### src/rtl/psum_writeback_collector_pkg.sv
// -----------------------------------------------------------------------------
// psum_pkg
// Shared definitions for the psum receive path. The index generator and the
// writeback collector both import this package, so the default loop-dimension
// widths stay identical on both sides of the PE array.
//
// Contents:
//   PSUM_*_WIDTH       default widths for data, loop dimensions and addresses
//   PSUM_FIFO_DEPTH    default collector FIFO depth
//   collector_state_e  writeback collector state encoding
// -----------------------------------------------------------------------------
package psum_pkg;

  localparam int PSUM_DATA_WIDTH = 16;
  localparam int PSUM_F_WIDTH    = 6;
  localparam int PSUM_N_WIDTH    = 3;
  localparam int PSUM_E_WIDTH    = 8;
  localparam int PSUM_P_WIDTH    = 5;
  localparam int PSUM_T_WIDTH    = 3;
  localparam int PSUM_ADDR_WIDTH = 25;
  localparam int PSUM_FIFO_DEPTH = 4;

  typedef enum logic [2:0] {
    IDLE  = 3'd0,
    LOAD  = 3'd1,
    RUN   = 3'd2,
    DRAIN = 3'd3,
    DONE  = 3'd4
  } collector_state_e;

endpackage

### src/rtl/psum_writeback_collector_if.sv
// -----------------------------------------------------------------------------
// psum_writeback_collector_if
// Bundles the two streaming sides of the collector:
//   psum input  : psum_in_valid / psum_in_data / psum_in_ready from the PE array
//   throttle    : await back to the index generator
//   write port  : wr_en / wr_ready / wr_addr / wr_data to the global psum buffer
//   indices     : psum/channel/row/col indices of the write currently offered
//
// Modports:
//   master : the collector (accepts psums, drives the buffer write port)
//   slave  : the environment (PE array, index generator, psum buffer)
// -----------------------------------------------------------------------------
interface psum_writeback_collector_if
  import psum_pkg::*;
#(
  parameter int DATA_WIDTH = PSUM_DATA_WIDTH,
  parameter int F_WIDTH    = PSUM_F_WIDTH,
  parameter int n_WIDTH    = PSUM_N_WIDTH,
  parameter int e_WIDTH    = PSUM_E_WIDTH,
  parameter int p_WIDTH    = PSUM_P_WIDTH,
  parameter int t_WIDTH    = PSUM_T_WIDTH,
  parameter int ADDR_WIDTH = PSUM_ADDR_WIDTH
);

  logic                       psum_in_valid;
  logic [DATA_WIDTH-1:0]      psum_in_data;
  logic                       psum_in_ready;
  logic                       await;
  logic                       wr_en;
  logic                       wr_ready;
  logic [ADDR_WIDTH-1:0]      wr_addr;
  logic [DATA_WIDTH-1:0]      wr_data;
  logic [n_WIDTH-1:0]         psum_index;
  logic [p_WIDTH+t_WIDTH-1:0] channel_index;
  logic [e_WIDTH-1:0]         row_index;
  logic [F_WIDTH-1:0]         col_index;

  modport master (
    input  psum_in_valid, psum_in_data, wr_ready,
    output psum_in_ready, await, wr_en, wr_addr, wr_data,
           psum_index, channel_index, row_index, col_index
  );

  modport slave (
    output psum_in_valid, psum_in_data, wr_ready,
    input  psum_in_ready, await, wr_en, wr_addr, wr_data,
           psum_index, channel_index, row_index, col_index
  );

endinterface

### src/rtl/psum_writeback_collector_fifo.sv
// -----------------------------------------------------------------------------
// psum_fifo
// Small synchronous FIFO buffering psums between the PE array and the global
// psum buffer. Updates on the falling clock edge like the rest of the collector.
// FIFO_DEPTH must be a power of two (pointers wrap naturally) and >= 2.
//
// Ports:
//   clk, reset_n  falling-edge clock, asynchronous active-low reset
//   push          write push_data at the tail (never asserted while full)
//   push_data     data to enqueue
//   pop           drop the head entry (never asserted while empty)
//   head          current head entry (undefined while empty)
//   full, empty   occupancy flags
//   count         number of valid entries
// -----------------------------------------------------------------------------
module psum_fifo #(
  parameter int DATA_WIDTH = 16,
  parameter int FIFO_DEPTH = 4
) (
  input  logic                          clk,
  input  logic                          reset_n,
  input  logic                          push,
  input  logic [DATA_WIDTH-1:0]         push_data,
  input  logic                          pop,
  output logic [DATA_WIDTH-1:0]         head,
  output logic                          full,
  output logic                          empty,
  output logic [$clog2(FIFO_DEPTH):0]   count
);

  localparam int PTR_W = $clog2(FIFO_DEPTH);
  localparam int CNT_W = PTR_W + 1;

  logic [DATA_WIDTH-1:0] mem [FIFO_DEPTH];
  logic [PTR_W-1:0]      wr_ptr;
  logic [PTR_W-1:0]      rd_ptr;

  // NOTE: sequential state uses non-blocking assignments so every register
  // samples pre-edge values regardless of statement order.
  always_ff @(negedge clk or negedge reset_n) begin
    if (!reset_n) begin
      wr_ptr <= '0;
      rd_ptr <= '0;
      count  <= '0;
    end else begin
      if (push) wr_ptr <= wr_ptr + 1'b1;
      if (pop)  rd_ptr <= rd_ptr + 1'b1;
      case ({push, pop})
        2'b10:   count <= count + 1'b1;
        2'b01:   count <= count - 1'b1;
        default: count <= count;
      endcase
    end
  end

  // NOTE: storage is deliberately left out of reset; only pointers and count
  // define validity, and the consumer masks the head while the FIFO is empty.
  always_ff @(negedge clk) begin
    if (push) mem[wr_ptr] <= push_data;
  end

  assign head  = mem[rd_ptr];
  assign full  = (count == CNT_W'(FIFO_DEPTH));
  assign empty = (count == '0);

  a_no_push_full: assert property (@(negedge clk) disable iff (!reset_n) !(push && full));
  a_no_pop_empty: assert property (@(negedge clk) disable iff (!reset_n) !(pop && empty));

endmodule

### src/rtl/psum_writeback_collector.sv
// -----------------------------------------------------------------------------
// psum_writeback_collector
// Receive end of the psum path. Psums streamed out of the PE array are queued
// in a small FIFO and written to the global psum buffer at consecutive linear
// addresses. Each write carries its (psum, channel, row, col) indices, derived
// from the same loop nest the index generator walks:
//   innermost -> outermost : p_idx, F_idx, n_idx, t_idx, e_idx
// so wr_addr == (((e_idx*t+t_idx)*n+n_idx)*F+F_idx)*p+p_idx by construction.
// await (FIFO full) throttles the index generator.
// All state updates on the falling clock edge, matching NoC controller timing.
//
// Ports:
//   clk, reset_n   falling-edge clock, asynchronous active-low reset
//   start          begin a job (sampled only in IDLE)
//   F, n, e, p, t  loop dimensions (latched at start)
//   busy           job in progress (LOAD/RUN/DRAIN)
//   done           one-cycle completion pulse
//   bus            psum input, await, buffer write port and write indices
// -----------------------------------------------------------------------------
module psum_writeback_collector
  import psum_pkg::*;
#(
  parameter int DATA_WIDTH = PSUM_DATA_WIDTH,
  parameter int F_WIDTH    = PSUM_F_WIDTH,
  parameter int n_WIDTH    = PSUM_N_WIDTH,
  parameter int e_WIDTH    = PSUM_E_WIDTH,
  parameter int p_WIDTH    = PSUM_P_WIDTH,
  parameter int t_WIDTH    = PSUM_T_WIDTH,
  parameter int ADDR_WIDTH = PSUM_ADDR_WIDTH,
  parameter int FIFO_DEPTH = PSUM_FIFO_DEPTH
) (
  input  logic               clk,
  input  logic               reset_n,
  input  logic               start,
  input  logic [F_WIDTH-1:0] F,
  input  logic [n_WIDTH-1:0] n,
  input  logic [e_WIDTH-1:0] e,
  input  logic [p_WIDTH-1:0] p,
  input  logic [t_WIDTH-1:0] t,
  output logic               busy,
  output logic               done,
  psum_writeback_collector_if.master bus
);

  localparam int CH_WIDTH = p_WIDTH + t_WIDTH;
  localparam int CNT_W    = $clog2(FIFO_DEPTH) + 1;

  collector_state_e state, state_next;

  // Latched job configuration.
  logic [F_WIDTH-1:0] f_cfg;
  logic [n_WIDTH-1:0] n_cfg;
  logic [e_WIDTH-1:0] e_cfg;
  logic [p_WIDTH-1:0] p_cfg;
  logic [t_WIDTH-1:0] t_cfg;

  logic [ADDR_WIDTH-1:0] total;
  logic [ADDR_WIDTH-1:0] total_calc;
  logic [ADDR_WIDTH-1:0] in_cnt;
  logic [ADDR_WIDTH-1:0] wr_cnt;

  // Loop-nest position of the write currently at the FIFO head.
  logic [p_WIDTH-1:0] p_idx;
  logic [F_WIDTH-1:0] f_idx;
  logic [n_WIDTH-1:0] n_idx;
  logic [t_WIDTH-1:0] t_idx;
  logic [e_WIDTH-1:0] e_idx;

  logic [p_WIDTH-1:0] p_last;
  logic [F_WIDTH-1:0] f_last;
  logic [n_WIDTH-1:0] n_last;
  logic [t_WIDTH-1:0] t_last;
  logic [e_WIDTH-1:0] e_last;

  logic                  accept_ok;
  logic                  write_ok;
  logic                  push;
  logic                  pop;
  logic                  last_pop;
  logic                  fifo_full;
  logic                  fifo_empty;
  logic [DATA_WIDTH-1:0] fifo_head;
  logic [CNT_W-1:0]      fifo_count;

  // Product of the latched dimensions, truncated to the address width.
  assign total_calc = ADDR_WIDTH'(e_cfg) * ADDR_WIDTH'(t_cfg) * ADDR_WIDTH'(n_cfg)
                    * ADDR_WIDTH'(f_cfg) * ADDR_WIDTH'(p_cfg);

  assign push     = bus.psum_in_valid && accept_ok;
  assign pop      = write_ok && bus.wr_ready;
  assign last_pop = pop && (wr_cnt == total - 1'b1);

  assign p_last = p_cfg - 1'b1;
  assign f_last = f_cfg - 1'b1;
  assign n_last = n_cfg - 1'b1;
  assign t_last = t_cfg - 1'b1;
  assign e_last = e_cfg - 1'b1;

  psum_fifo #(
    .DATA_WIDTH (DATA_WIDTH),
    .FIFO_DEPTH (FIFO_DEPTH)
  ) u_fifo (
    .clk       (clk),
    .reset_n   (reset_n),
    .push      (push),
    .push_data (bus.psum_in_data),
    .pop       (pop),
    .head      (fifo_head),
    .full      (fifo_full),
    .empty     (fifo_empty),
    .count     (fifo_count)
  );

  // ---------------------------------------------------------------------------
  // FSM: state register
  // ---------------------------------------------------------------------------
  always_ff @(negedge clk or negedge reset_n) begin
    if (!reset_n) state <= IDLE;
    else          state <= state_next;
  end

  // ---------------------------------------------------------------------------
  // FSM: next state
  // The last write may complete while still in RUN (the final psum was popped
  // in the cycle right after it was accepted); in that case DRAIN would never
  // see a handshake, so RUN goes straight to DONE.
  // ---------------------------------------------------------------------------
  always_comb begin
    // NOTE: default first so no path leaves a variable unassigned (no latch).
    state_next = state;
    case (state)
      IDLE:    if (start) state_next = LOAD;
      LOAD:    state_next = (total_calc == '0) ? DONE : RUN;
      RUN:     if (in_cnt == total) state_next = last_pop ? DONE : DRAIN;
      DRAIN:   if (last_pop) state_next = DONE;
      DONE:    state_next = IDLE;
      default: state_next = IDLE;
    endcase
  end

  // ---------------------------------------------------------------------------
  // FSM: outputs
  // ---------------------------------------------------------------------------
  always_comb begin
    busy      = 1'b0;
    done      = 1'b0;
    accept_ok = 1'b0;
    write_ok  = 1'b0;
    case (state)
      LOAD:  busy = 1'b1;
      RUN: begin
        busy      = 1'b1;
        accept_ok = !fifo_full && (in_cnt < total);
        write_ok  = !fifo_empty;
      end
      DRAIN: begin
        busy     = 1'b1;
        write_ok = !fifo_empty;
      end
      DONE:    done = 1'b1;
      default: ;
    endcase
  end

  // ---------------------------------------------------------------------------
  // Datapath: configuration, counters and loop-nest indices
  // ---------------------------------------------------------------------------
  always_ff @(negedge clk or negedge reset_n) begin
    if (!reset_n) begin
      f_cfg  <= '0;
      n_cfg  <= '0;
      e_cfg  <= '0;
      p_cfg  <= '0;
      t_cfg  <= '0;
      total  <= '0;
      in_cnt <= '0;
      wr_cnt <= '0;
      p_idx  <= '0;
      f_idx  <= '0;
      n_idx  <= '0;
      t_idx  <= '0;
      e_idx  <= '0;
    end else begin
      if (state == IDLE && start) begin
        f_cfg  <= F;
        n_cfg  <= n;
        e_cfg  <= e;
        p_cfg  <= p;
        t_cfg  <= t;
        in_cnt <= '0;
        wr_cnt <= '0;
        p_idx  <= '0;
        f_idx  <= '0;
        n_idx  <= '0;
        t_idx  <= '0;
        e_idx  <= '0;
      end

      if (state == LOAD) total <= total_calc;

      if (push) in_cnt <= in_cnt + 1'b1;

      if (pop) begin
        wr_cnt <= wr_cnt + 1'b1;
        // Odometer walk: each level wraps at dim-1 and carries outward.
        if (p_idx == p_last) begin
          p_idx <= '0;
          if (f_idx == f_last) begin
            f_idx <= '0;
            if (n_idx == n_last) begin
              n_idx <= '0;
              if (t_idx == t_last) begin
                t_idx <= '0;
                e_idx <= (e_idx == e_last) ? '0 : e_idx + 1'b1;
              end else begin
                t_idx <= t_idx + 1'b1;
              end
            end else begin
              n_idx <= n_idx + 1'b1;
            end
          end else begin
            f_idx <= f_idx + 1'b1;
          end
        end else begin
          p_idx <= p_idx + 1'b1;
        end
      end
    end
  end

  // ---------------------------------------------------------------------------
  // Interface outputs
  // The FIFO head is masked while no write is offered so the data bus reads 0
  // after reset and between jobs instead of stale or uninitialised storage.
  // ---------------------------------------------------------------------------
  assign bus.psum_in_ready = accept_ok;
  assign bus.await         = fifo_full;
  assign bus.wr_en         = write_ok;
  assign bus.wr_addr       = wr_cnt;
  assign bus.wr_data       = write_ok ? fifo_head : '0;
  assign bus.psum_index    = n_idx;
  assign bus.row_index     = e_idx;
  assign bus.col_index     = f_idx;
  assign bus.channel_index = CH_WIDTH'(p_idx) + CH_WIDTH'(t_idx) * CH_WIDTH'(p_cfg);

  a_count_bound: assert property (@(negedge clk) disable iff (!reset_n)
                                  fifo_count <= CNT_W'(FIFO_DEPTH));

endmodule

### src/flat_wrapper.sv
// flat-port wrapper written by rule: the top's interface ports become plain ports
module psum_writeback_collector_flat import psum_pkg::*;
#(
  parameter int DATA_WIDTH = PSUM_DATA_WIDTH,
  parameter int F_WIDTH    = PSUM_F_WIDTH,
  parameter int n_WIDTH    = PSUM_N_WIDTH,
  parameter int e_WIDTH    = PSUM_E_WIDTH,
  parameter int p_WIDTH    = PSUM_P_WIDTH,
  parameter int t_WIDTH    = PSUM_T_WIDTH,
  parameter int ADDR_WIDTH = PSUM_ADDR_WIDTH,
  parameter int FIFO_DEPTH = PSUM_FIFO_DEPTH
)
  (clk, reset_n, start, F, n, e, p, t, busy, done, bus_psum_in_valid, bus_psum_in_data, bus_wr_ready, bus_psum_in_ready, bus_await, bus_wr_en, bus_wr_addr, bus_wr_data, bus_psum_index, bus_channel_index, bus_row_index, bus_col_index);
  psum_writeback_collector_if #(.DATA_WIDTH(DATA_WIDTH), .F_WIDTH(F_WIDTH), .n_WIDTH(n_WIDTH), .e_WIDTH(e_WIDTH), .p_WIDTH(p_WIDTH), .t_WIDTH(t_WIDTH), .ADDR_WIDTH(ADDR_WIDTH)) bus_i ();
  input  logic clk;
  input  logic reset_n;
  input  logic start;
  input  logic [F_WIDTH-1:0] F;
  input  logic [n_WIDTH-1:0] n;
  input  logic [e_WIDTH-1:0] e;
  input  logic [p_WIDTH-1:0] p;
  input  logic [t_WIDTH-1:0] t;
  output logic busy;
  output logic done;
  input wire logic [$bits(bus_i.psum_in_valid)-1:0] bus_psum_in_valid;
  input wire logic [$bits(bus_i.psum_in_data)-1:0] bus_psum_in_data;
  input wire logic [$bits(bus_i.wr_ready)-1:0] bus_wr_ready;
  output wire logic [$bits(bus_i.psum_in_ready)-1:0] bus_psum_in_ready;
  output wire logic [$bits(bus_i.await)-1:0] bus_await;
  output wire logic [$bits(bus_i.wr_en)-1:0] bus_wr_en;
  output wire logic [$bits(bus_i.wr_addr)-1:0] bus_wr_addr;
  output wire logic [$bits(bus_i.wr_data)-1:0] bus_wr_data;
  output wire logic [$bits(bus_i.psum_index)-1:0] bus_psum_index;
  output wire logic [$bits(bus_i.channel_index)-1:0] bus_channel_index;
  output wire logic [$bits(bus_i.row_index)-1:0] bus_row_index;
  output wire logic [$bits(bus_i.col_index)-1:0] bus_col_index;
  assign bus_i.psum_in_valid = bus_psum_in_valid;
  assign bus_i.psum_in_data = bus_psum_in_data;
  assign bus_i.wr_ready = bus_wr_ready;
  assign bus_psum_in_ready = bus_i.psum_in_ready;
  assign bus_await = bus_i.await;
  assign bus_wr_en = bus_i.wr_en;
  assign bus_wr_addr = bus_i.wr_addr;
  assign bus_wr_data = bus_i.wr_data;
  assign bus_psum_index = bus_i.psum_index;
  assign bus_channel_index = bus_i.channel_index;
  assign bus_row_index = bus_i.row_index;
  assign bus_col_index = bus_i.col_index;
  psum_writeback_collector #(.DATA_WIDTH(DATA_WIDTH), .F_WIDTH(F_WIDTH), .n_WIDTH(n_WIDTH), .e_WIDTH(e_WIDTH), .p_WIDTH(p_WIDTH), .t_WIDTH(t_WIDTH), .ADDR_WIDTH(ADDR_WIDTH), .FIFO_DEPTH(FIFO_DEPTH)) u_core (.clk(clk), .reset_n(reset_n), .start(start), .F(F), .n(n), .e(e), .p(p), .t(t), .busy(busy), .done(done), .bus(bus_i));
endmodule
### config.mk
export PLATFORM = asap7
export DESIGN_NAME = psum_writeback_collector_flat
export DESIGN_NICKNAME = d
export VERILOG_FILES = /design/src/rtl/psum_writeback_collector_pkg.sv /design/src/rtl/psum_writeback_collector_if.sv /design/src/rtl/psum_writeback_collector_fifo.sv /design/src/rtl/psum_writeback_collector.sv /design/src/flat_wrapper.sv
export SDC_FILE = /design/constraint.sdc
export NUM_CORES = 1
export LEC_CHECK = 0
export BUFFER_PORTS_ARGS = -buffer_cell BUFx2_ASAP7_75t_R
export CAP_MARGIN = 15
export CORE_MARGIN = 1
export CORE_UTILIZATION = 30
export CORNER = BC
export CTS_BUF_LIST = BUFx8_ASAP7_75t_R
export CTS_CLUSTER_SIZE = 10
export DETAILED_ROUTE_END_ITERATION = 10
export GPL_TIMING_DRIVEN = 0
export SLEW_MARGIN = 30
export SYNTH_ARGS = -nofsm -noshare
export SYNTH_HDL_FRONTEND = slang
export SYNTH_HIERARCHICAL = 1
export SYNTH_MINIMUM_KEEP_SIZE = 0
export SYNTH_SLANG_ARGS = --single-unit
### constraint.sdc
# times in ps, capacitances in fF
create_clock -name clk -period 1380 [get_ports clk]
set_input_delay 138 -clock clk [delete_from_list [all_inputs] [get_ports clk]]
set_output_delay 138 -clock clk [all_outputs]
set_load 2 [all_outputs]
### asap7_excerpts/config.mk
# Excerpt of asap7/config.mk
# A value set with ?= is a default, which the design's own settings replace.
export DONT_USE_CELLS          = *x1p*_ASAP7* *xp*_ASAP7*
export DONT_USE_CELLS          += SDF* ICG*
export MIN_ROUTING_LAYER       ?= M2
export MIN_CLK_ROUTING_LAYER   ?= M4
export MAX_ROUTING_LAYER       ?= M7
### asap7_excerpts/tech.lef
# Excerpt of asap7/lef/asap7_tech_1x_201209.lef
LAYER M2
  TYPE ROUTING ;
  DIRECTION HORIZONTAL ;
  WIDTH 0.018 ;
  PITCH 0.045 0.036 ;
END M2
LAYER M3
  TYPE ROUTING ;
  DIRECTION VERTICAL ;
  PITCH 0.036 ;
  WIDTH 0.018 ;
END M3
LAYER M4
  TYPE ROUTING ;
  DIRECTION HORIZONTAL ;
  PITCH 0.048 ;
  WIDTH 0.024 ;
END M4
LAYER M5
  TYPE ROUTING ;
  DIRECTION VERTICAL ;
  PITCH 0.048 ;
  WIDTH 0.024 ;
END M5
LAYER M6
  TYPE ROUTING ;
  DIRECTION HORIZONTAL ;
  PITCH 0.064 ;
  WIDTH 0.032 ;
END M6
LAYER M7
  TYPE ROUTING ;
  DIRECTION VERTICAL ;
  PITCH 0.064 ;
  WIDTH 0.032 ;
  TYPE ROUTING ;
  DIRECTION VERTICAL ;
END M7
# Excerpt of asap7/lef/asap7sc7p5t_28_R_1x_220121a.lef
SITE asap7sc7p5t
  CLASS CORE ;
  SIZE 0.054 BY 0.270 ;
END asap7sc7p5t
### asap7_excerpts/setRC.tcl
# Excerpt of asap7/setRC.tcl
# Resistance in kohm and capacitance in fF, per um of wire. Final timing uses extracted values instead.
set_layer_rc -layer M2 -resistance 4.62311E-02 -capacitance 1.84542E-01
set_layer_rc -layer M3 -resistance 3.63251E-02 -capacitance 1.53955E-01
set_layer_rc -layer M4 -resistance 2.03083E-02 -capacitance 1.89434E-01
set_layer_rc -layer M5 -resistance 1.93005E-02 -capacitance 1.71593E-01
set_layer_rc -layer M6 -resistance 1.18619E-02 -capacitance 1.76146E-01
set_layer_rc -layer M7 -resistance 1.25311E-02 -capacitance 1.47030E-01
set_wire_rc -signal -resistance 3.23151E-02 -capacitance 1.73323E-01
set_wire_rc -clock -resistance 5.13971E-02 -capacitance 1.44549E-01
### asap7_excerpts/cells.lib
/* An excerpt, not the whole library; the values are those that the flow read. Cells: for some kinds
   of gate, the type with the most instances after synthesis (run 1). The tables are samples, cut to
   their first index points. All files have the units and conditions of the first. Other cells,
   attributes and tables are omitted. */
/* asap7/lib/NLDM/asap7sc7p5t_AO_RVT_FF_nldm_211120.lib.gz */
library (asap7sc7p5t_AO_RVT_FF_nldm_211120) {
  delay_model : table_lookup;
  capacitive_load_unit (1,ff);
  leakage_power_unit : "1pW";
  time_unit : "1ps";
  voltage_unit : "1V";
  input_threshold_pct_fall : 50;
  input_threshold_pct_rise : 50;
  nom_temperature : 0;
  nom_voltage : 0.77;
  output_threshold_pct_fall : 50;
  output_threshold_pct_rise : 50;
  slew_lower_threshold_pct_fall : 10;
  slew_lower_threshold_pct_rise : 10;
  slew_upper_threshold_pct_fall : 90;
  slew_upper_threshold_pct_rise : 90;
  operating_conditions (PVT_0P77V_0C) {
    process : 1;
    temperature : 0;
    voltage : 0.77;
  }
  cell (AO21x1_ASAP7_75t_R) {
    area : 0.08748;
    leakage_power () {
      value : 82.0151;
    }
    pin (Y) {
      direction : output;
      function : "(A1 * A2) + (B)";
    }
    pin (A1) {
      direction : input;
      capacitance : 0.620008;
    }
    pin (A2) {
      direction : input;
      capacitance : 0.634173;
    }
    pin (B) {
      direction : input;
      capacitance : 0.634463;
    }
  }
}
/* asap7/lib/NLDM/asap7sc7p5t_INVBUF_RVT_FF_nldm_220122.lib.gz */
library (asap7sc7p5t_INVBUF_RVT_FF_nldm_211120) {
  cell (INVx1_ASAP7_75t_R) {
    area : 0.04374;
    leakage_power () {
      value : 32.6162;
    }
    pin (Y) {
      direction : output;
      function : "!A";
    }
    pin (A) {
      direction : input;
      capacitance : 0.683716;
    }
  }
}
/* asap7/lib/NLDM/asap7sc7p5t_SIMPLE_RVT_FF_nldm_211120.lib.gz */
library (asap7sc7p5t_SIMPLE_RVT_FF_nldm_250407) {
  power_lut_template (power_template_7x7) {
    variable_1 : input_transition_time;
    variable_2 : total_output_net_capacitance;
  }
  cell (NOR2x1_ASAP7_75t_R) {
    area : 0.08748;
    cell_leakage_power : 45.8729;
    leakage_power () {
      value : 45.8729;
    }
    pin (Y) {
      direction : output;
      function : "(!A * !B)";
      internal_power () {
        related_pin : "B";
        rise_power (power_template_7x7) {
          index_1 ("5, 10");
          index_2 ("0.72, 1.44");
          values ( \
            "0.582777, 0.596245", \
            "0.567803, 0.578972" \
          );
        }
      }
    }
    pin (A) {
      direction : input;
      capacitance : 1.08944;
    }
    pin (B) {
      direction : input;
      capacitance : 1.10419;
    }
  }
  cell (OR2x2_ASAP7_75t_R) {
    area : 0.08748;
    cell_leakage_power : 106.799;
    leakage_power () {
      value : 106.799;
    }
    pin (Y) {
      direction : output;
      function : "(A) + (B)";
    }
    pin (A) {
      direction : input;
      capacitance : 0.574119;
    }
    pin (B) {
      direction : input;
      capacitance : 0.572042;
    }
  }
}
/* asap7/lib/NLDM/asap7sc7p5t_SEQ_RVT_FF_nldm_220123.lib */
library (asap7sc7p5t_SEQ_RVT_FF_nldm_220123) {
  power_lut_template (passive_power_template_7x1) {
    variable_1 : input_transition_time;
  }
  cell (DFFASRHQNx1_ASAP7_75t_R) {
    area : 0.37908;
    leakage_power () {
      value : 190.671;
    }
    pin (QN) {
      direction : output;
      function : "IQN";
    }
    pin (CLK) {
      direction : input;
      capacitance : 0.503152;
      internal_power () {
        when : "(!D * !RESETN * !SETN * !QN)";
        rise_power (passive_power_template_7x1) {
          index_1 ("5, 10");
          values ( \
            "0.3345, 0.32966" \
          );
        }
      }
    }
    pin (D) {
      direction : input;
      capacitance : 0.623429;
    }
    pin (RESETN) {
      direction : input;
      capacitance : 0.802909;
    }
    pin (SETN) {
      direction : input;
      capacitance : 1.16446;
    }
    ff (IQN,IQNN) {
      clear : "!SETN";
      clocked_on : "CLK";
      next_state : "!D";
      preset : "!RESETN";
    }
  }
}
== Use of the excerpt's cells after synthesis (run 1) ==
{| class="wikitable"
|+ Instances and area
! cell type !! count !! area of all instances (sq um)
|-
| INVx1 || 322 || 14.084
|-
| NOR2x1 || 257 || 22.482
|-
| AO21x1 || 217 || 18.983
|-
| DFFASRHQNx1 || 135 || 51.176
|-
| OR2x2 || 135 || 11.810
|-
| other types (43) || 1275 || 168.501
|-
| total || 2341 || 287.036
|}

==> results of run 1 <==
-- final timing paths --
path	startpoint	slack [ps]	end	depth (start not counted)
worst max-delay path	u_core/p_cfg[3]	54	bus_channel_index[7]	13
worst min-delay path	u_core/in_cnt[24]	42	u_core/in_cnt[24]	1
worst max register to register	u_core/t_cfg[1]	62	u_core/state[2]	45
worst min register to register	u_core/in_cnt[24]	42	u_core/in_cnt[24]	1
max in group asynchronous	reset_n	499	u_core/bus.wr_addr[1]	3
min in group asynchronous	reset_n	765	u_core/n_cfg[2]	1
-- registers in the layout (all words and copies together), names as in the netlist --
name / cells
u_core/u_fifo/wr_ptr: 2
u_core/u_fifo/rd_ptr: 2
u_core/in_cnt: 25
u_core/state: 3
u_core/bus.psum_index: 3
u_core/bus.row_index: 8
u_core/t_idx: 3
u_core/p_idx: 5
u_core/bus.col_index: 6
u_core/f_cfg: 6
u_core/p_cfg: 5
u_core/bus.wr_addr: 25
u_core/u_fifo/count: 3
u_core/u_fifo/mem: 64
u_core/n_cfg: 3
u_core/t_cfg: 3
u_core/e_cfg: 8
u_core/total: 25
-- layout by cell type, fill, tap and decap left out, types with 7 or more instances in the layout --
cell / n
AO21x1: 217
MAJx2: 71
AO21x2: 14
OR5x1: 10
NAND2x1: 94
OA21x2: 91
OAI21x1: 44
OR2x2: 135
OA22x2: 7
AND3x1: 77
FAx1: 131
AOI22x1: 8
AND2x2: 80
AOI21x1: 17
OR3x1: 73
XNOR2x2: 130
INVx1: 454
OA211x2: 45
AND5x1: 14
BUFx2: 202
DFFASRHQNx1: 135
DFFLQNx1: 64
OR4x1: 25
AO22x1: 13
BUFx6f: 7
NOR2x1: 257
XOR2x2: 41
AO32x1: 11
AND4x1: 17
TIEHIx1: 135
AO221x1: 21
BUFx3: 36
BUFx8: 17
-- per-layer routing --
metal,GRT usage,share of wire,vias up
M5,0.0191,0.026,0
M7,0,0,-
M6,0,0,0
M3,0.144,0.48,1082
M1,-,-,8116
M2,0.178,0.41,12163
M4,0.0169,0.081,151
-- power breakdown --
| group | internal [uW] | total [uW] | switching [uW] |
|---|---|---|---|
| Clock | 87.8 | 228 | 140 |
| Combinational | 101 | 199 | 98.4 |
| Sequential | 175 | 185 | 10.3 |
-- worst reg2reg max path, delay by kind of cell, from the launching register on --
kind	cells	stage delay (ps)
simple gates	10	211
xor+xnor	5	139
compound gates	8	141
fa+ha+maj	15	628
flops	1	38
buf+inv	7	149
-- cell type report --
type / instances / share of cell area
multi-input cells: 1695 / 0.596
flip-flops and latches: 199 / 0.216
inverters: 323 / 0.0438
repair buffers: 133 / 0.0330
plain buffers: 119 / 0.0302
clock inverters: 150 / 0.0282
well taps: 286 / 0.0258
tie cells: 135 / 0.0182
clock buffers: 17 / 0.00918
-- stage by stage --
| step | setup TNS [ps] | power, uW | instances |
|---|---|---|---|
| 4_1_cts | 0 | 618 | 3044 |
| 5_1_grt | 0 | 642 | 3057 |
| 2_1_floorplan | 0 | 369 | 2473 |
| 3_5_place_dp | -3.54 | 420 | 2878 |
| 6_report | 0 | 613 | 3057 |
| 3_3_place_gp | 0 | 419 | 2875 |
-- repair_timing --
| action | 4_1_cts | 5_1_grt |
|---|---|---|
| setup endpoints to repair | 2 | 6 |
| pin swaps | 1 | 5 |
| setup buffers | 1 | 13 |
==> impl_metrics.yaml, run 1 <==
placement:
  routabilityCongestion: 0.568
  dp_slack_ps: -2.86
  dp_hpwl_um: 5220
  port_buffers: 116
  postPlaceCellArea_um2: 311
sta:
  hold_viol: 0
  skew_ps: 20.1
  final.setup.worst_slack_ps: 54.0
  report.final.slew_viol_count: 0
  setup_viol: 0
  whs_ps: 41.7
  tightest_slew_ps: 134
  max-slew-margin-rel: 0.580
  fin_crit_ps: 1326
  clock.fmax_mhz: 759
  rsz0062_at_grt: "no"
  finalCritPeriodShare: 0.961
die:
  dieArea_um2: 1080
  die_y_um: 32.9
  io_pins: 117
  fp-row-count: 114
  core_area_um2: 951
  die_w_um: 32.9
  initial_core_util: 0.302
detailed_routing:
  routedWlPerCell_um: 2.14
  vias_per_cell: 7.04
  routed_wl_um: 6530
  vias: 21512
  m2Wirelength_um: 2670
  m4_length_um: 530
  drt_drc_violations_left: 0
  postRouteAntennaNets: 0
  drt-pass1-iter-count: 4
  m3_length_um: 3160
  drtIter0Drc: 509
clocking:
  cts_tree: "done"
  clk_pin_slew_worst_paths_ps: 8
  cts.sinks: 199
  clk_latency_ps: 72
  htree_levels: 4
  cts_resized: 0
  cts_root_buf: "BUFx8"
  cts_buffers: 17
  hold_buffers: 0
  ctsLongestPathBuffers: 2
finish:
  syn_to_final_growth_pct: 12.8
  nets: 2935
  final_area_um2: 324
  antenna_cells: 0
  multi_input_area_um2: 193
  fin_util: 0.341
  drive_gt1_frac: 0.335
  nFillCells: 4666
  regArea_um2: 69.8
global_routing:
  grt_use_total: 0.0733
  grt_max_degree: 43
  grt_pass1_vias: 19595
  grt_pass1_wl_um: 10200
  overflow: 0
min_path:
  hold_path_class: "reg2reg"
setup_path:
  required_ps: 1242
  cp_max_fo: 10
  crit_type: "reg2out"
  max_stage_delay_ps: 56
  crit_family: "adder cells"
  worstPathArrival_ps: 1188
  slowest_stage: "FAx1"
  path_cells: "BUFx2 > BUFx2 > BUFx2 > NOR2x1 > FAx1 > FAx1 > FAx1 > INVx1 > FAx1 > OA211x2 > OA21x2 > OAI21x1 > BUFx2"
  critPathLaunchType: "flop"
  critPathBufInv: 5
  critPathCaptureType: "output port"
synthesis:
  yosys_warnings: 34
  syn_area_um2: 287
  avgSynthCellArea_um2: 0.123
  synthCells: 2340
pwr:
  p_leak_uw: 0.218
  cellPowerDensity_nw_per_um2: 1890
  peakVddDrop_mv: 0.959
run_status:
  status: "complete, no violations"
run:
  drv_cap: 0
No activity file was read; power rests on OpenSTA's default activity.
==> run 2: changes to the inputs <==
--- a/config.mk
+++ b/config.mk
@@ -5,8 +5,10 @@
 export SDC_FILE = /design/constraint.sdc
 export NUM_CORES = 1
 export LEC_CHECK = 0
-export BUFFER_PORTS_ARGS = -buffer_cell BUFx2_ASAP7_75t_R
+export BUFFER_PORTS_ARGS = -buffer_cell BUFx3_ASAP7_75t_R
 export CAP_MARGIN = 15
+export CELL_PAD_IN_SITES_DETAIL_PLACEMENT = 1
+export CELL_PAD_IN_SITES_GLOBAL_PLACEMENT = 1
 export CORE_MARGIN = 1
 export CORE_UTILIZATION = 30
 export CORNER = BC
@@ -14,6 +16,8 @@
 export CTS_CLUSTER_SIZE = 10
 export DETAILED_ROUTE_END_ITERATION = 10
 export GPL_TIMING_DRIVEN = 0
+export HOLD_SLACK_MARGIN = 2.0
+export PLACE_DENSITY_LB_ADDON = 0.1
 export SLEW_MARGIN = 30
 export SYNTH_ARGS = -nofsm -noshare
 export SYNTH_HDL_FRONTEND = slang
==> run 2 against run 1 <==
Total power increased by 3.4%. Maximum frequency down 0.10%. Non-clock buffer count is 3 higher. Global-route usage increased by 1.3 points. Clock power is 4% higher. First-iteration DRC count down 2.4%. Critical endpoint unchanged. Largest cell class unchanged. Largest power group unchanged.
==> impl_metrics.yaml, run 2 (synthesis gave the netlist of run 1 again) <==
run_status:
  status: "complete, no violations"
sta:
  fin_crit_ps: 1322
  rsz0062_at_grt: "no"
  hold_viol: 0
  setup_viol: 0
  max-slew-margin-rel: 0.576
  skew_ps: 16.2
  tightest_slew_ps: 136
  final.setup.worst_slack_ps: 57.9
  finalSetupTns_ps: 0
  clock.fmax_mhz: 758
  finalCritPeriodShare: 0.958
  report.final.slew_viol_count: 0
setup_path:
  r2r_start: "u_core/t_cfg[1]"
  critPathCaptureType: "output port"
  required_ps: 1242
  cp_common_cell: "FAx1"
  r2r_slack_ps: 61
  critPathBufInv: 5
  reg2reg_to: "u_core/total[22]"
  crit_type: "reg2out"
  worstPathArrival_ps: 1184
  max_stage_delay_ps: 60
  reg2reg_depth: 49
  crit_family: "adder cells"
  cp_max_fo: 10
  path_cells: "BUFx2 > BUFx2 > BUFx2 > NOR2x1 > FAx1 > FAx1 > FAx1 > INVx1 > FAx1 > OA211x2 > OA21x2 > OAI21x1 > BUFx3"
  slowest_stage: "DFFASRHQNx1"
  critPathLaunchType: "flop"
die:
  die_y_um: 32.9
  initial_core_util: 0.302
  fp-row-count: 114
  core_area_um2: 951
  dieArea_um2: 1080
  io_pins: 117
  die_w_um: 32.9
finish:
  drive_gt1_frac: 0.336
  regMostFlops: "u_core/u_fifo/mem"
  largest_register_ffs: 64
  final_common_cell: "INVx1"
  final-instance-count-excl-fill: 3060
  fin_util: 0.343
  antenna_cells: 0
  nets: 2938
  syn_to_final_growth_pct: 13.7
  mostFrequentLayoutCells: "INVx1, NOR2x1, AO21x1, BUFx3"
detailed_routing:
  drt-pass1-iter-count: 4
  routedWlPerCell_um: 2.50
  vias_per_cell: 7.04
  postRouteAntennaNets: 0
  drtIter0Drc: 497
  vias: 21551
  routed_wl_um: 7660
  drt_drc_violations_left: 0
pwr:
  power_uw: 634
  p_sw_uw: 259
  p_leak_uw: 0.222
  peakVddDrop_mv: 0.749
  switching_share: 0.409
  cellPowerDensity_nw_per_um2: 1940
  p_comb_frac: 0.333
  p_int_uw: 374
  clockPowerShare: 0.375
  seqPwrFrac: 0.292
placement:
  dp_slack_ps: -22.4
  port_buffers: 116
  dp_hpwl_um: 6200
  routabilityCongestion: 0.567
  place_inst: 2877
clocking:
  clk_latency_ps: 68
  cts_buffers: 17
  cts.sinks: 199
  clk_pin_slew_worst_paths_ps: 8
  cts_resized: 0
  ctsLongestPathBuffers: 2
  cts_tree: "done"
  cts_root_buf: "BUFx8"
  htree_levels: 4
global_routing:
  grt_pass1_vias: 21352
  globalRoutem2Util: 0.198
  m3_usage: 0.177
  grt_max_degree: 54
  grt_busiest_layer: "M2"
  overflow: 0
  grt_use_total: 0.0860
  grt_util_m4: 0.0196
  grt_pass1_wl_um: 11700
min_path:
  whs_endpoint: "u_core/in_cnt[24]"
  hold_path_class: "reg2reg"
  hold-path-cell-count: 1
  min-delay-start: "u_core/in_cnt[24]"
run:
  drv_cap: 0
-- run 2: changes by cell type in the layout (fill, tap and decap cells not counted), moves of 2 or more --
cell and delta:
BUFx3 +119, INVx4 -2, BUFx2 -115, CKINVDCx6p67 +2
-- run 2: cell type report --
cell class,count,area (um^2)
multi-input cells,1695,193
fillers,5681,624
tie cells,135,5.90
inverters,323,14.2
repair buffers,136,12.4
clock inverters,150,9.84
plain buffers,119,9.78
flip-flops and latches,199,69.8
clock buffers,17,2.97
well taps,286,8.34
-- run 2: worst max-delay path by stage --
| stage | startpoint | to | slack, ps | cells after the start |
|---|---|---|---|---|
| floorplan | u_core/t_cfg[1] | u_core/total[23] | 99 | 44 |
| global route | u_core/t_cfg[1] | u_core/state[2] | 1 | 47 |
| CTS | u_core/t_cfg[1] | u_core/state[2] | 8 | 44 |
| global placement | u_core/t_cfg[1] | u_core/state[2] | -11 | 41 |
| finish | u_core/p_cfg[3] | bus_channel_index[7] | 58 | 13 |
| detailed placement | u_core/t_cfg[1] | u_core/state[2] | -22 | 41 |
-- run 2: what timing repair did --
item,4_1_cts,5_1_grt
setup buffers,3,15
pin swaps,2,6
hold buffers,0,0
endpoints found under the setup margin,6,6
-- run 2: stage by stage --
step           area, um^2  hold WS (ps)
3_5_place_dp          312          42.2
4_1_cts               325          42.3
6_report              326          41.9
3_3_place_gp          311          41.5
5_1_grt               326          43.3
2_1_floorplan         293          39.9
-- run 2: power groups by stage --
stage          Clock [uW]  Sequential [uW]  Combinational (uW)
2_1_floorplan        29.6              188                 151
3_3_place_gp         29.6              190                 212
3_5_place_dp         29.6              190                 214
4_1_cts               243              185                 214
5_1_grt               258              186                 221
6_report              237              185                 211
-- run 2: per-layer routing --
layer / vias up / wire (um)
M1: 8119 / -
M6: 0 / 0
M2: 12527 / 3260
M7: - / 0
M3: 724 / 3810
M5: 0 / 203
M4: 181 / 385
-- run 2: worst reg2reg max path: cells and delay by family, from the launching register on --
family	cells	stage delay (ps)
XOR/XNOR	8	219
AO/OA/AOI/OAI	11	187
adder cells (fa/ha/maj)	14	552
flip-flops	1	38
AND/OR/NAND/NOR	9	179
buffers and inverters	7	131
==> run 3: changes to the inputs <==
--- a/config.mk
+++ b/config.mk
@@ -9,12 +9,14 @@
 export CAP_MARGIN = 15
 export CELL_PAD_IN_SITES_DETAIL_PLACEMENT = 1
 export CELL_PAD_IN_SITES_GLOBAL_PLACEMENT = 1
+export CORE_ASPECT_RATIO = 1.1
 export CORE_MARGIN = 1
 export CORE_UTILIZATION = 30
 export CORNER = BC
 export CTS_BUF_LIST = BUFx8_ASAP7_75t_R
 export CTS_CLUSTER_SIZE = 10
 export DETAILED_ROUTE_END_ITERATION = 10
+export GPL_ROUTABILITY_DRIVEN = 0
 export GPL_TIMING_DRIVEN = 0
 export HOLD_SLACK_MARGIN = 2.0
 export PLACE_DENSITY_LB_ADDON = 0.1
==> run 3 against run 2 <==
Via count fell by 0.60%. Count of clock-buffer cells in the layout rose by 2. Register-to-register slack got worse by 4 ps. Largest cell class unchanged. Largest power group unchanged. Worst setup slack got worse by 5.7 ps. Worst hold slack barely moved. Cell count rose by 0.29%. Clock power rose by 2%. Non-clock buffer count fell by 3.
==> impl_metrics.yaml, run 3 (synthesis gave the netlist of run 1 again) <==
setup_path:
  critPathCaptureType: "output port"
  crit_type: "reg2out"
  required_ps: 1242
  worstPathArrival_ps: 1190
  critPathLaunchType: "flop"
  cp_max_fo: 10
detailed_routing:
  postRouteAntennaNets: 0
  routed_wl_um: 7540
  drt_drc_violations_left: 0
  drtIter0Drc: 423
  vias_per_cell: 6.98
  vias: 21422
  routedWlPerCell_um: 2.46
  drt-pass1-iter-count: 4
min_path:
  hold_path_class: "reg2reg"
run_status:
  status: "complete, no violations"
finish:
  final_common_cell: "INVx1"
  regMostFlops: "u_core/u_fifo/mem"
  antenna_cells: 0
  nets: 2935
  mostFrequentLayoutCells: "INVx1, NOR2x1, AO21x1, BUFx3"
  nFillCells: 5705
  drive_gt1_frac: 0.335
  final_area_um2: 326
  largest_register_ffs: 64
  syn_to_final_growth_pct: 13.5
clocking:
  cts.sinks: 199
  htree_levels: 4
  cts_tree: "done"
  hold_buffers: 0
  clk_latency_ps: 71
  cts_root_buf: "BUFx8"
  clk_pin_slew_worst_paths_ps: 9
  cts_buffers: 17
  ctsLongestPathBuffers: 2
sta:
  finalCritPeriodShare: 0.962
  rsz0062_at_grt: "no"
  tightest_slew_ps: 133
  setup_viol: 0
  skew_ps: 13.6
  whs_ps: 41.9
  max-slew-margin-rel: 0.583
  fin_crit_ps: 1328
  report.final.slew_viol_count: 0
  clock.fmax_mhz: 756
  finalSetupTns_ps: 0
  hold_viol: 0
pwr:
  peakVddDrop_mv: 0.855
  power_uw: 634
  p_leak_uw: 0.221
  cellPowerDensity_nw_per_um2: 1950
global_routing:
  overflow: 0
  grt_pass1_vias: 21116
  grt_pass1_wl_um: 11600
  grt_use_total: 0.0842
  grt_max_degree: 53
die:
  dieArea_um2: 1080
  die_y_um: 34.4
  fp-row-count: 119
  die_w_um: 31.5
  initial_core_util: 0.304
  io_pins: 117
  core_area_um2: 946
run:
  drv_cap: 0
placement:
  dp_hpwl_um: 6130
  port_buffers: 116
  postPlaceCellArea_um2: 312
run 3: cell count changes in the layout (fill, tap and decap cells not counted):
| cell | before | now |
|---|---|---|
| BUFx3 | 155 | 152 |
| BUFx8 | 17 | 19 |
| CKINVDCx5p33 | 1 | 2 |
| CKINVDCx6p67 | 3 | 1 |
| CKINVDCx8 | 4 | 2 |
| INVx2 | 5 | 4 |
| INVx3 | 1 | 0 |
| INVx5 | 0 | 2 |
| INVx6 | 1 | 2 |
run 3: path summary, 6_finish.rpt:
kind,to,slack (ps),start,cells past startpoint
setup / recovery,bus_channel_index[7],52,u_core/p_cfg[3],13
hold / removal,u_core/in_cnt[24],42,u_core/in_cnt[24],1
setup reg to reg,u_core/state[2],57,u_core/t_cfg[1],46
hold reg to reg,u_core/in_cnt[24],42,u_core/in_cnt[24],1
max in group asynchronous,u_core/n_cfg[1],521,reset_n,2
min in group asynchronous,u_core/u_fifo/rd_ptr[1],762,reset_n,1
run 3: timing repair:
action	CTS	global route
gates resized for setup	0	0
pin swaps	1	9
setup buffers	1	14
setup endpoints to repair	2	6
run 3: layer usage:
layer  routed length (um)  vias to the layer above  global-route usage
M7                      0                        -                   0
M5                    229                        0              0.0242
M6                      0                        0                   0
M4                    359                      193              0.0195
M3                   3940                      676               0.181
M2                   3020                    12444               0.183
M1                      -                     8109                   -
run 3: layout make-up:
| cell class | count | area [um^2] | share of cell area |
|---|---|---|---|
| Inverter | 323 | 14.2 | 0.0435 |
| Tap cell | 298 | 8.69 | 0.0267 |
| Timing Repair Buffer | 133 | 12.1 | 0.0372 |
| Clock inverter | 148 | 9.01 | 0.0276 |
| Buffer | 119 | 9.78 | 0.0300 |
| Sequential cell | 199 | 69.8 | 0.214 |
| Multi-Input combinational cell | 1695 | 193 | 0.592 |
| Clock buffer | 19 | 3.32 | 0.0102 |
| Tie cell | 135 | 5.90 | 0.0181 |
run 3: report_power, final:
part / leakage [uW] / internal [uW] / switching, uW
Sequential: 0.0222 / 175 / 10.6
Combinational: 0.192 / 109 / 98.7
Clock: 0.00668 / 94.9 / 146
Total: 0.221 / 379 / 255
run 3: critical path, cell delays in order, from the launching register on:
cell and delay [ps]:
DFFASRHQNx1 61, BUFx2 33, BUFx2 34, BUFx2 34
NOR2x1 18, FAx1 45, FAx1 55, FAx1 23
INVx1 14, FAx1 25, OA211x2 36, OA21x2 18
OAI21x1 9, BUFx3 17
run 3: per-stage QoR:
step	std cells	utilization	setup WS, ps
detailed placement	2889	0.330	0.500
floorplan	2473	-	99.4
global placement	2887	0.330	6.26
CTS	3055	0.343	1.21
global route	3069	0.345	3.01
finish	3069	0.345	52.2
